--- src/rtl/batalha_naval_pkg.sv ---
// ---------------------------------------------------------------------------
// batalha_naval_pkg
// Shared types and encodings for the battleship board controller.
//   state_t      : FSM states of batalha_naval_board
//   MODE_*       : encodings of the 2-bit mode input
//   RGB_*        : encodings of the 2-bit rgb_output result
// ---------------------------------------------------------------------------
package batalha_naval_pkg;

   typedef enum logic [1:0] {
      IDLE  = 2'd0,
      ARMED = 2'd1,
      CHECK = 2'd2,
      OVER  = 2'd3
   } state_t;

   localparam logic [1:0] MODE_IDLE   = 2'b00;
   localparam logic [1:0] MODE_PLACE  = 2'b01;
   localparam logic [1:0] MODE_ATTACK = 2'b10;
   localparam logic [1:0] MODE_REVEAL = 2'b11;

   localparam logic [1:0] RGB_NONE   = 2'b00;
   localparam logic [1:0] RGB_MISS   = 2'b01;
   localparam logic [1:0] RGB_HIT    = 2'b10;
   localparam logic [1:0] RGB_REPEAT = 2'b11;

endpackage

--- src/rtl/board_scan_mux.sv ---
// ---------------------------------------------------------------------------
// board_scan_mux
// Column-scanned LED matrix driver for the battleship board.
//   clk, clr     : system clock, async active-high reset
//   scan_tick    : advances the column counter (wraps COLS-1 -> 0)
//   mode         : selects what is shown (none / ships / attack / reveal)
//   ship_map     : ship layout, bit r*COLS+c is cell (r,c)
//   atk_map      : attacked cells, same indexing
//   m_col        : one-hot active-high column drive
//   m_line       : active-low line drive for the selected column
// ---------------------------------------------------------------------------
module board_scan_mux
   import batalha_naval_pkg::*;
#(
   parameter int ROWS = 7,
   parameter int COLS = 5
) (
   input  logic                 clk,
   input  logic                 clr,
   input  logic                 scan_tick,
   input  logic [1:0]           mode,
   input  logic [ROWS*COLS-1:0] ship_map,
   input  logic [ROWS*COLS-1:0] atk_map,
   output logic [COLS-1:0]      m_col,
   output logic [ROWS-1:0]      m_line
);

   localparam int CCW = (COLS > 1) ? $clog2(COLS) : 1;

   logic [CCW-1:0] r_col_cnt;
   logic           r_blink;

   // r_blink toggles once per full column sweep; misses flash at that rate.
   always_ff @(posedge clk or posedge clr) begin
      if (clr) begin
         r_col_cnt <= '0;
         r_blink   <= 1'b0;
      end else if (scan_tick) begin
         if (r_col_cnt == CCW'(COLS - 1)) begin
            r_col_cnt <= '0;
            r_blink   <= ~r_blink;
         end else begin
            r_col_cnt <= r_col_cnt + CCW'(1);
         end
      end
   end

   logic [ROWS-1:0] w_ship_col;
   logic [ROWS-1:0] w_atk_col;
   logic [ROWS-1:0] w_lit;

   always_comb begin
      m_col      = '0;
      w_ship_col = '0;
      w_atk_col  = '0;
      for (int c = 0; c < COLS; c++) begin
         if (r_col_cnt == CCW'(c)) begin
            m_col[c] = 1'b1;
            for (int r = 0; r < ROWS; r++) begin
               w_ship_col[r] = ship_map[r*COLS + c];
               w_atk_col[r]  = atk_map[r*COLS + c];
            end
         end
      end
   end

   always_comb begin
      w_lit = '0;
      case (mode)
         MODE_PLACE:  w_lit = w_ship_col;
         MODE_ATTACK: w_lit = (w_atk_col & w_ship_col)
                            | (w_atk_col & ~w_ship_col & {ROWS{r_blink}});
         MODE_REVEAL: w_lit = w_ship_col | w_atk_col;
         default:     w_lit = '0;
      endcase
   end

   assign m_line = ~w_lit;

endmodule

--- src/rtl/batalha_naval_board.sv ---
// ---------------------------------------------------------------------------
// batalha_naval_board
// Battleship game board: holds the ship layout and attack map, judges shots,
// counts hits/shots and drives a column-scanned LED matrix.
//   clk, clr        : system clock, async active-high reset
//   mode            : 00 idle, 01 place, 10 attack, 11 reveal
//   load_map        : pulse, captures ship_map (mode 01) and starts a game
//   ship_map        : ship layout, bit r*COLS+c is cell (r,c)
//   fire            : pulse, attack at (row_sel, col_sel) (mode 10)
//   scan_tick       : display column-advance strobe
//   m_col, m_line   : matrix drive (one-hot high columns, active-low lines)
//   rgb_output      : last result 00 none, 01 miss, 10 hit, 11 repeat/invalid
//   hits, shots     : distinct hit cells, accepted shots
//   game_over       : high while in OVER
//
// state | meaning
// IDLE  | no game loaded (or loaded map had no ships)
// ARMED | game running, waiting for a shot
// CHECK | judging the latched shot coordinates
// OVER  | all ships sunk or shot budget spent
// ---------------------------------------------------------------------------
module batalha_naval_board
   import batalha_naval_pkg::*;
#(
   parameter int ROWS      = 7,
   parameter int COLS      = 5,
   parameter int MAX_SHOTS = 35
) (
   input  logic                              clk,
   input  logic                              clr,
   input  logic [1:0]                        mode,
   input  logic                              load_map,
   input  logic [ROWS*COLS-1:0]              ship_map,
   input  logic                              fire,
   input  logic [$clog2(ROWS)-1:0]           row_sel,
   input  logic [$clog2(COLS)-1:0]           col_sel,
   input  logic                              scan_tick,
   output logic [COLS-1:0]                   m_col,
   output logic [ROWS-1:0]                   m_line,
   output logic [1:0]                        rgb_output,
   output logic [$clog2(ROWS*COLS+1)-1:0]    hits,
   output logic [$clog2(MAX_SHOTS+1)-1:0]    shots,
   output logic                              game_over
);

   localparam int NC  = ROWS * COLS;
   localparam int RSW = $clog2(ROWS);
   localparam int CSW = $clog2(COLS);
   localparam int HW  = $clog2(NC + 1);
   localparam int SW  = $clog2(MAX_SHOTS + 1);
   localparam int IW  = (NC > 1) ? $clog2(NC) : 1;

   function automatic logic [HW-1:0] popcount(input logic [NC-1:0] v);
      logic [HW-1:0] s;
      s = '0;
      for (int i = 0; i < NC; i++) begin
         s = s + HW'(v[i]);
      end
      return s;
   endfunction

   state_t          r_state;
   logic [NC-1:0]   r_ship;
   logic [NC-1:0]   r_atk;
   logic [HW-1:0]   r_hits;
   logic [HW-1:0]   r_ships;
   logic [SW-1:0]   r_shots;
   logic [1:0]      r_rgb;
   logic [RSW-1:0]  r_row;
   logic [CSW-1:0]  r_col;

   logic            w_load;
   logic            w_fire;
   logic [HW-1:0]   w_ships_in;
   logic            w_valid;
   logic [IW-1:0]   w_idx;
   logic            w_is_ship;
   logic            w_is_repeat;
   logic [HW-1:0]   w_hits_nxt;
   logic [SW-1:0]   w_shots_nxt;
   logic            w_end;

   assign w_load     = load_map && (mode == MODE_PLACE);
   assign w_fire     = fire && (mode == MODE_ATTACK);
   assign w_ships_in = popcount(ship_map);

   // Coordinates are latched at the fire edge and judged one edge later, so
   // the result lands on the second edge after fire.
   assign w_valid     = (int'(r_row) < ROWS) && (int'(r_col) < COLS);
   assign w_idx       = IW'(int'(r_row) * COLS + int'(r_col));
   assign w_is_ship   = w_valid && r_ship[w_idx];
   assign w_is_repeat = w_valid && r_atk[w_idx];

   // Saturating increments; distinct cells bound hits, OVER bounds shots.
   assign w_hits_nxt  = !w_is_ship ? r_hits :
                        (r_hits == HW'(NC)) ? r_hits : r_hits + HW'(1);
   assign w_shots_nxt = (r_shots == SW'(MAX_SHOTS)) ? r_shots : r_shots + SW'(1);

   assign w_end = ((r_ships != '0) && (w_hits_nxt == r_ships))
                || (w_shots_nxt == SW'(MAX_SHOTS));

   always_ff @(posedge clk or posedge clr) begin
      if (clr) begin
         r_state <= IDLE;
         r_ship  <= '0;
         r_atk   <= '0;
         r_hits  <= '0;
         r_ships <= '0;
         r_shots <= '0;
         r_rgb   <= RGB_NONE;
         r_row   <= '0;
         r_col   <= '0;
      end else if (w_load) begin
         // A load restarts the game from any state and outranks a fire.
         r_ship  <= ship_map;
         r_atk   <= '0;
         r_hits  <= '0;
         r_shots <= '0;
         r_ships <= w_ships_in;
         r_state <= (w_ships_in != '0) ? ARMED : IDLE;
      end else begin
         case (r_state)
            ARMED: begin
               if (w_fire) begin
                  r_row   <= row_sel;
                  r_col   <= col_sel;
                  r_state <= CHECK;
               end
            end
            CHECK: begin
               if (!w_valid || w_is_repeat) begin
                  r_rgb   <= RGB_REPEAT;
                  r_state <= ARMED;
               end else begin
                  r_atk[w_idx] <= 1'b1;
                  r_shots      <= w_shots_nxt;
                  r_hits       <= w_hits_nxt;
                  r_rgb        <= w_is_ship ? RGB_HIT : RGB_MISS;
                  r_state      <= w_end ? OVER : ARMED;
               end
            end
            default: r_state <= r_state;
         endcase
      end
   end

   assign rgb_output = r_rgb;
   assign hits       = r_hits;
   assign shots      = r_shots;
   assign game_over  = (r_state == OVER);

   board_scan_mux #(
      .ROWS (ROWS),
      .COLS (COLS)
   ) u_scan (
      .clk       (clk),
      .clr       (clr),
      .scan_tick (scan_tick),
      .mode      (mode),
      .ship_map  (r_ship),
      .atk_map   (r_atk),
      .m_col     (m_col),
      .m_line    (m_line)
   );

endmodule

--- config.mk ---
export PLATFORM = ihp-sg13g2
export DESIGN_NAME = batalha_naval_board
export DESIGN_NICKNAME = d
export VERILOG_FILES = /design/src/rtl/batalha_naval_pkg.sv /design/src/rtl/board_scan_mux.sv /design/src/rtl/batalha_naval_board.sv
export SDC_FILE = /design/constraint.sdc
export NUM_CORES = 1
export LEC_CHECK = 0
export ABC_AREA = 1
export BUFFER_PORTS_ARGS = -buffer_cell sg13g2_buf_2
export CORE_ASPECT_RATIO = 1.1
export CORE_MARGIN = 30
export CORE_UTILIZATION = 45
export CTS_BUF_LIST = sg13g2_buf_4 sg13g2_buf_8
export DETAILED_ROUTE_END_ITERATION = 10
export GPL_TIMING_DRIVEN = 0
export PLACE_DENSITY_LB_ADDON = 0.2
export SLEW_MARGIN = 5
export SYNTH_ARGS = -nofsm -noshare
export SYNTH_HDL_FRONTEND = slang
export SYNTH_SLANG_ARGS = --single-unit
--- constraint.sdc ---
create_clock -name clk -period 3.9 [get_ports clk]
set_input_delay 0.78 -clock clk [delete_from_list [all_inputs] [get_ports clk]]
set_output_delay 0.78 -clock clk [all_outputs]
set_load 0.02 [all_outputs]
==> results of run 1 <==
[cells in the mapped netlist, types with 12 or more instances]
master / number
nand2_2: 21
inv_1: 121
o21ai_1: 64
mux2_1: 12
nand3_1: 67
dfrbpq_1: 102
a22oi_1: 40
a21oi_1: 69
xnor2_1: 43
nand2_1: 144
and2_1: 15
nor2_1: 69
a221oi_1: 22
buf_1: 29
xor2_1: 12
nor2b_1: 15
[per-stage QoR]
step | instances | setup slack [ns] | utilization (%)
6_report | 1053 | 0.508 | 51.3
5_1_grt | 1053 | 0.207 | 51.3
4_1_cts | 1053 | 0.542 | 51.3
3_5_place_dp | 1026 | 0.549 | 49.6
3_3_place_gp | 975 | 0.358 | 48.2
2_1_floorplan | 902 | 0.924 | -
[worst paths after layout]
kind / from / end / slack, ns / cells past startpoint
min: u_scan.r_blink / u_scan.r_blink / 0.28 / 1
max: r_row[0] / r_atk[8] / 0.51 / 21
max reg2reg: r_row[0] / r_atk[8] / 0.51 / 21
min reg2reg: u_scan.r_blink / u_scan.r_blink / 0.28 / 1
max in group asynchronous: clr / r_ship[20] / 2.37 / 5
min in group asynchronous: clr / r_state[0] / 1.11 / 4
[area by class of cell]
class / count / share of cell area, %
multi-input cells: 642 / 45.3
flip-flops and latches: 102 / 36.7
repair buffers: 124 / 7.58
inverters: 125 / 5.05
clock buffers: 17 / 2.95
plain buffers: 33 / 2.03
clock inverters: 10 / 0.400
[logic make-up (layout without fill, tap and decap cells)]
group | Yosys count | count (layout)
multiplexers | 12 | 12
AO/OA/AOI/OAI | 204 | 204
XOR/XNOR | 55 | 55
AND/OR/NAND/NOR | 371 | 371
flip-flops | 102 | 102
buffers and inverters | 158 | 309
[where the power goes]
group | total, mW | switching, mW | internal, mW
clock | 0.590 | 0.264 | 0.326
sequential | 1.80 | 0.107 | 1.70
combinational | 2.52 | 1.64 | 0.876
[state kept, by name, indices dropped and copies added, names as in the netlist]
| signal | count |
|---|---|
| r_ships | 6 |
| shots | 6 |
| r_col | 3 |
| u_scan.r_col_cnt | 3 |
| r_row | 3 |
| r_atk | 35 |
| r_state | 2 |
| rgb_output | 2 |
| r_ship | 35 |
| hits | 6 |
| u_scan.r_blink | 1 |
[layer usage]
metal,vias to the layer above,track usage [%]
Metal5,-,0
Metal3,244,12.1
Metal2,3015,18.6
Metal1,3371,-
Metal4,5,0.121
==> results_dict.tcl, run 1 <==
set metrics [dict create \
    ant_nets 0 \
    finalClockSkew_ns 0.00465 \
    worst_pin_slew_ns 0.582 \
    antenna_found_initial 0 \
    ir_worst_vdd_mv 7.69 \
    power_density_nw_per_um2 361 \
    vias 6635 \
    seq_area_sq_um 5000 \
    wl_per_cell_um 27.4 \
    fin_setup_tns_ns 0 \
    io_pins 75 \
    viasPerCell 6.30 \
    drc 0 \
    hold_buffers 0 \
    final_hold_viol_count 0 \
    layout_min_cycle_time_ns 3.39 \
    coreArea_sq_um 26500 \
    cp_top_family "simple AND/OR/NAND/NOR gates" \
    yosysTopAreaCell "dfrbpq_1" \
    synth_top_area_share_pct 41.2 \
    cap_violations 0 \
    violations "fanout limit" \
    dr_wl_metal4_um 1580 \
    root_buffer "buf_8" \
    grt_start_max_net_pins 17 \
    holdCritPathClass "register to register" \
    drt-pass1-iter-count 4 \
    layout_commonest_cell "nand2_1" \
    port_buffers 73 \
    cts_buffer_depth 2 \
    power_mw 4.91 \
    layout_common_cells "144 x nand2_1, 131 x inv_1, 102 x dfrbpq_1" \
    syn_nets 950 \
    netlist_area_sq_um 12100 \
    yosys.area_share.xor_xnor_pct 6.59 \
    die_w_um 217 \
    synth_comb_area_leader "simple AND/OR/NAND/NOR gates" \
    yosys.area_share.simple_pct 25.2 \
    slew_violations 0 \
    htree_levels 4 \
    taps 0 \
    nets 1093 \
    drtIter0Drc 425 \
    fillCellCount 1628 \
    syn2layout_area_growth_pct 12.3 \
    synthMuxAreaShare_pct 1.80 \
    cts_tree "built" \
    cts_setup_buffers 0 \
    synth_compound_area_share_pct 17.2 \
    top_layer_used "Metal5" \
    leakagePower_nw 856 \
    critical_path.max_stage_delay_ns 0.29 \
    cp_data_arrival_time_ns 3.50 \
    path_buf_inv 6 \
    synth_cells 902 \
    clk_latency_ns 0.23 \
    synth_ff_type "dfrbpq_1" \
    fin_area_sq_um 13600 \
    status "finished, violations left" \
    fin_crit_sh_pct 87.0 \
    dpl_cell_area_sq_um 13200 \
    antenna_cells 0 \
    cts_made_buffers 17 \
    multi_input_area_sq_um 6160 \
    wl_um 28900 \
    dr_wl_metal3_um 13000 \
    crit_chain "xnor2_1 -> xnor2_1 -> xnor2_1 -> xnor2_1 -> nand2b_1 -> nor2_2 -> buf_8 -> buf_1 -> a22oi_1 -> nand4_1 -> o21ai_1 -> nand3_1 -> nand2b_1 -> nand3_1 -> nor3_1 -> buf_2 -> buf_1 -> buf_1 -> buf_1 -> nand3_1 -> a21oi_1" \
    ys_ff_latch 102 \
    die_area_sq_um 50300 \
    slew_headroom_pct 76.8 \
    chipHeight_um 232 \
    fin_hold_ws_ns 0.279 \
    grt_usage_pct 7.53 \
    ys_seq_area_share_pct 41.2 \
    rsz0062_at_grt "no" \
    first_global_vias 6378 \
    cpMaxStageDelayCell "nor3_1" \
    critPathRequiredTime_ns 4.00 \
    grt_pass1_wl_um 44000 \
    synth_area_leaders "dfrbpq_1 41%, nand2_1 8.6%, inv_1 5.4%, a21oi_1 5.2%, xnor2_1 5.1%" \
    cts_resized 0 \
    start_util_pct 45.7 \
    worst_setup_path_start_kind "register" \
    dp_hpwl_um 23800 \
    grt_overflow_total 0 \
    drive_above_1_share_pct 12.8 \
    synth_cell_types 29 \
    critPathKind "register to register" \
    syn_avg_cell_area_sq_um 13.4 \
    gp_congestion 0.518 \
    fmax_mhz 295 \
    clkTransAtPathRegs_ns 0.04 \
    setup_viol 0 \
    num_rows 45 \
    crit_path_max_fanout 8 \
    drt-metal2-wl_um 14300 \
    drv_fanout 1 \
    crit_path_end_kind "register" \
    cts.sinks 102 \
    ys.warnings.count 1 \
]
No activity file was read; power rests on OpenSTA's default activity.
==> inputs of run 2 (changes only) <==
--- a/config.mk
+++ b/config.mk
@@ -13,6 +13,7 @@
 export CTS_BUF_LIST = sg13g2_buf_4 sg13g2_buf_8
 export DETAILED_ROUTE_END_ITERATION = 10
 export GPL_TIMING_DRIVEN = 0
+export MAX_ROUTING_LAYER = Metal4
 export PLACE_DENSITY_LB_ADDON = 0.2
 export SLEW_MARGIN = 5
 export SYNTH_ARGS = -nofsm -noshare
==> results_dict.tcl, run 2 (synthesis gave the netlist of run 1 again) <==
set metrics [dict create \
    status "finished, violations left" \
    violations "fanout limit" \
    fin_area_sq_um 13600 \
    clkTransAtPathRegs_ns 0.04 \
    cp_data_arrival_time_ns 3.48 \
    root_buffer "buf_8" \
    viasPerCell 6.27 \
    taps 0 \
    grt_overflow_total 0 \
    critPathRequiredTime_ns 4.00 \
    grt_start_max_net_pins 17 \
    wl_um 28900 \
    vias 6602 \
    grt_usage_pct 10.4 \
    setup_viol 0 \
    ir_worst_vdd_mv 7.69 \
    gp_congestion 0.644 \
    worst_setup_path_start_kind "register" \
    cts_setup_buffers 0 \
    leakagePower_nw 856 \
    dp_hpwl_um 23800 \
    chipHeight_um 232 \
    fillCellCount 1628 \
    top_usage_layer "Metal2" \
    reg_top3 "r_atk x35, r_ship x35" \
    nets 1093 \
    layout_common_cells "144 x nand2_1, 131 x inv_1, 102 x dfrbpq_1" \
    slew_headroom_pct 75.9 \
    fmax_mhz 296 \
    worstHoldStart "u_scan.r_blink" \
    drc 0 \
    holdCritPathClass "register to register" \
    slew_violations 0 \
    fin_setup_tns_ns 0 \
    power_density_nw_per_um2 361 \
    wl_per_cell_um 27.5 \
    start_util_pct 45.7 \
    grt_pass1_wl_um 44000 \
    crit_path_end_kind "register" \
    hold_buffers 0 \
    use_metal2_pct 18.4 \
    timing.rr.start "r_row[0]" \
    cts.sinks 102 \
    die_w_um 217 \
    fin_crit_sh_pct 86.5 \
    drv_fanout 1 \
    clk_latency_ns 0.24 \
    crit_path_max_fanout 8 \
    syn2layout_area_growth_pct 12.3 \
    cts_tree "built" \
    cap_violations 0 \
    num_rows 45 \
    drtIter0Drc 453 \
    rsz0062_at_grt "no" \
    use_metal4_pct 0.189 \
    drt-pass1-iter-count 5 \
    cts_resized 0 \
    antenna_cells 0 \
    critPathKind "register to register" \
    first_global_vias 6435 \
    cts_buffer_depth 2 \
    layout_min_cycle_time_ns 3.37 \
    coreArea_sq_um 26500 \
    die_area_sq_um 50300 \
    startpoint "r_row[0]" \
    finalClockSkew_ns 0.00639 \
    drive_above_1_share_pct 12.8 \
    port_buffers 73 \
    htree_levels 4 \
    cts_made_buffers 17 \
    grt_util_metal3_pct 12.1 \
    final_hold_viol_count 0 \
    antenna_found_initial 0 \
    ant_nets 0 \
    worst_pin_slew_ns 0.605 \
    layout_commonest_cell "nand2_1" \
    dpl_cell_area_sq_um 13200 \
    io_pins 75 \
]
==> run 2: cell counts in the layout (fill, tap and decap cells not counted) <==
No cell type changed its count.
==> run 2: per-stage QoR <==
stage | util, % | hold slack (ns) | setup slack [ns] | std cells | total power [mW]
2_1_floorplan | - | 0.260 | 0.924 | 902 | 3.54
3_3_place_gp | 48.2 | 0.270 | 0.358 | 975 | 4.19
5_1_grt | 51.3 | 0.296 | 0.206 | 1053 | 5.21
4_1_cts | 51.3 | 0.285 | 0.542 | 1053 | 4.90
6_report | 51.3 | 0.281 | 0.526 | 1053 | 4.91
3_5_place_dp | 49.6 | 0.276 | 0.549 | 1026 | 4.31
==> run 2: area by class of cell <==
| type | count | area (sq um) | share of cell area [%] |
|---|---|---|---|
| timing repair buffer | 124 | 1030 | 7.58 |
| inverter | 125 | 688 | 5.05 |
| clock inverter | 10 | 54.4 | 0.400 |
| sequential | 102 | 5000 | 36.7 |
| buffer | 33 | 276 | 2.03 |
| clock buffer | 17 | 401 | 2.95 |
| multi-input combinational | 642 | 6160 | 45.3 |
==> run 2: worst paths after layout <==
kind	endpoint	slack (ns)	depth (start not counted)
max	r_atk[8]	0.53	20
min	u_scan.r_blink	0.28	1
max reg2reg	r_atk[8]	0.53	20
min reg2reg	u_scan.r_blink	0.28	1
max in group asynchronous	r_ship[20]	2.37	5
min in group asynchronous	r_state[0]	1.11	4
==> run 2: report_power, final <==
part / switching [mW] / internal (mW) / total [mW]
sequential: 0.107 / 1.70 / 1.80
combinational: 1.64 / 0.876 / 2.52
clock: 0.266 / 0.326 / 0.592
total: 2.02 / 2.90 / 4.91
==> run 2: metal layers <==
layer   part of all wire (%)  vias up  routed length [um]
Metal1                     -     3370                   -
Metal2                    49     2990               14100
Metal3                    45      242               13000
Metal4                   6.1        0                1770
Metal5                     0        -                   0
==> run 2: worst max-delay path, stage by stage, from the launching register on <==
cell and delay, ns:
dfrbpq_1 0.24, xnor2_1 0.14, xnor2_1 0.18, xnor2_1 0.16, xnor2_1 0.15, nor3_1 0.10, buf_1 0.12, buf_1 0.21
a22oi_1 0.13, nand4_1 0.17, o21ai_1 0.13, nand3_1 0.15, nand2b_1 0.07, nand3_1 0.15, nor3_1 0.28, buf_2 0.18
buf_1 0.20, buf_1 0.14, buf_1 0.15, nand3_1 0.11, a21oi_1 0.08
==> inputs of run 3 (changes only) <==
--- a/config.mk
+++ b/config.mk
@@ -8,7 +8,7 @@
 export ABC_AREA = 1
 export BUFFER_PORTS_ARGS = -buffer_cell sg13g2_buf_2
 export CORE_ASPECT_RATIO = 1.1
-export CORE_MARGIN = 30
+export CORE_MARGIN = 24
 export CORE_UTILIZATION = 45
 export CTS_BUF_LIST = sg13g2_buf_4 sg13g2_buf_8
 export DETAILED_ROUTE_END_ITERATION = 10
==> results_dict.tcl, run 3 (synthesis gave the netlist of run 1 again) <==
set metrics [dict create \
    reg2reg_slack_ns 0.61 \
    die_area_sq_um 45000 \
    drt-pass1-iter-count 5 \
    violations "fanout limit" \
    rsz0062_at_grt "no" \
    cap_violations 0 \
    fmax_mhz 304 \
    start_util_pct 46.6 \
    viasPerCell 6.27 \
    hold_buffers 0 \
    root_buffer "buf_8" \
    drt-metal2-wl_um 13900 \
    final_hold_viol_count 0 \
    critPathKind "register to register" \
    num_rows 44 \
    chipHeight_um 220 \
    drv_fanout 1 \
    wl_per_cell_um 27.4 \
    critical_path.max_stage_delay_ns 0.24 \
    slew_violations 0 \
    cts_tree "built" \
    dr_wl_metal4_um 1860 \
    layout_common_cells "144 x nand2_1, 131 x inv_1, 102 x dfrbpq_1" \
    worst_setup_path_start_kind "register" \
    drtIter0Drc 430 \
    drive_above_1_share_pct 12.8 \
    power_density_nw_per_um2 362 \
    dp_hpwl_um 23300 \
    grt_overflow_total 0 \
    crit_path_end_kind "register" \
    power_mw 4.92 \
    nets 1092 \
    fillCellCount 1560 \
    cpMaxStageDelayCell "dfrbpq_1" \
    wl_um 28900 \
    cts_made_buffers 17 \
    cts_buffer_depth 2 \
    gp_congestion 0.642 \
    port_buffers 73 \
    critPathRequiredTime_ns 4.02 \
    multi_input_area_sq_um 6160 \
    vias 6598 \
    status "finished, violations left" \
    final_util_pct 52.3 \
    fin_setup_tns_ns 0 \
    antenna_found_initial 0 \
    reg_top3 "r_atk x35, r_ship x35" \
    cts.sinks 102 \
    first_global_vias 6521 \
    antenna_cells 0 \
    htree_levels 4 \
    crit_chain "xnor2_1 -> xnor2_1 -> xnor2_1 -> xnor2_1 -> nand2b_1 -> nor2_2 -> buf_8 -> buf_1 -> a22oi_1 -> nand4_1 -> o21ai_1 -> nand3_1 -> nand2b_1 -> nand3_1 -> nor3_1 -> buf_2 -> buf_1 -> buf_1 -> buf_1 -> nand3_1 -> a21oi_1" \
    crit_path_max_fanout 8 \
    clkTransAtPathRegs_ns 0.04 \
    drc 0 \
    seq_area_sq_um 5000 \
    leakagePower_nw 832 \
    ant_nets 0 \
    cp_data_arrival_time_ns 3.41 \
    io_pins 75 \
    worst_pin_slew_ns 0.575 \
    grt_usage_pct 11.9 \
    holdCritPathClass "register to register" \
    clk_latency_ns 0.24 \
    taps 0 \
    layout_min_cycle_time_ns 3.29 \
    ir_worst_vdd_mv 23.2 \
    dr_wl_metal3_um 13100 \
    cts_resized 0 \
    fin_crit_sh_pct 84.3 \
    grt_pass1_wl_um 43800 \
    layout_commonest_cell "nand2_1" \
    coreArea_sq_um 26000 \
    slew_headroom_pct 77.1 \
    grt_start_max_net_pins 17 \
    cts_setup_buffers 0 \
    syn2layout_area_growth_pct 12.2 \
    setup_viol 0 \
    finalClockSkew_ns 0.00933 \
    die_w_um 205 \
]
[run 3: changes by cell type in the layout (fill, tap and decap cells not counted), sizes merged]
cell / change
buf: -1
[run 3: worst max-delay path: cells and delay by family, from the launching register on]
family / cells / cell delay, ns
buffers and inverters: 6 / 0.96
XOR/XNOR: 4 / 0.62
AO/OA/AOI/OAI: 3 / 0.35
flip-flops: 1 / 0.24
AND/OR/NAND/NOR: 8 / 1.01
[run 3: path summary, 6_finish.rpt]
path,end,startpoint,cells past startpoint
min in group asynchronous,r_atk[21],clr,3
setup / recovery,r_atk[3],r_row[0],21
hold reg to reg,u_scan.r_blink,u_scan.r_blink,1
setup reg to reg,r_atk[3],r_row[0],21
max in group asynchronous,u_scan.r_col_cnt[2],clr,5
hold / removal,u_scan.r_blink,u_scan.r_blink,1
[run 3: layout make-up]
cell class                      instances  share of cell area [%]
Buffer                                 33                    2.03
Clock buffer                           17                    2.95
Clock inverter                         10                   0.400
Inverter                              125                    5.05
Multi-Input combinational cell        642                    45.3
Sequential cell                       102                    36.7
Timing Repair Buffer                  123                    7.54
[run 3: through the flow]
stage / area (sq um) / worst slack [ns] / cells / hold WS [ns]
final: 13600 / 0.613 / 1052 / 0.278
after global routing: 13600 / 0.314 / 1052 / 0.287
after CTS: 13600 / 0.639 / 1052 / 0.281
after detailed placement: 13100 / 0.497 / 1025 / 0.272
after global placement: 12800 / 0.342 / 975 / 0.272
after floorplan: 12100 / 0.924 / 902 / 0.260
[run 3: routing by layer]
layer / vias to the layer above / global-route usage [%] / part of all wire [%]
Metal1: 3356 / - / -
Metal4: 0 / 0.580 / 6.4
Metal3: 248 / 14.0 / 45
Metal5: - / - / 0
Metal2: 2994 / 20.5 / 48
[run 3: where the power goes]
part	internal (mW)	switching, mW	total [mW]
Sequential	1.70	0.109	1.81
Combinational	0.875	1.64	2.52
Clock	0.326	0.272	0.598
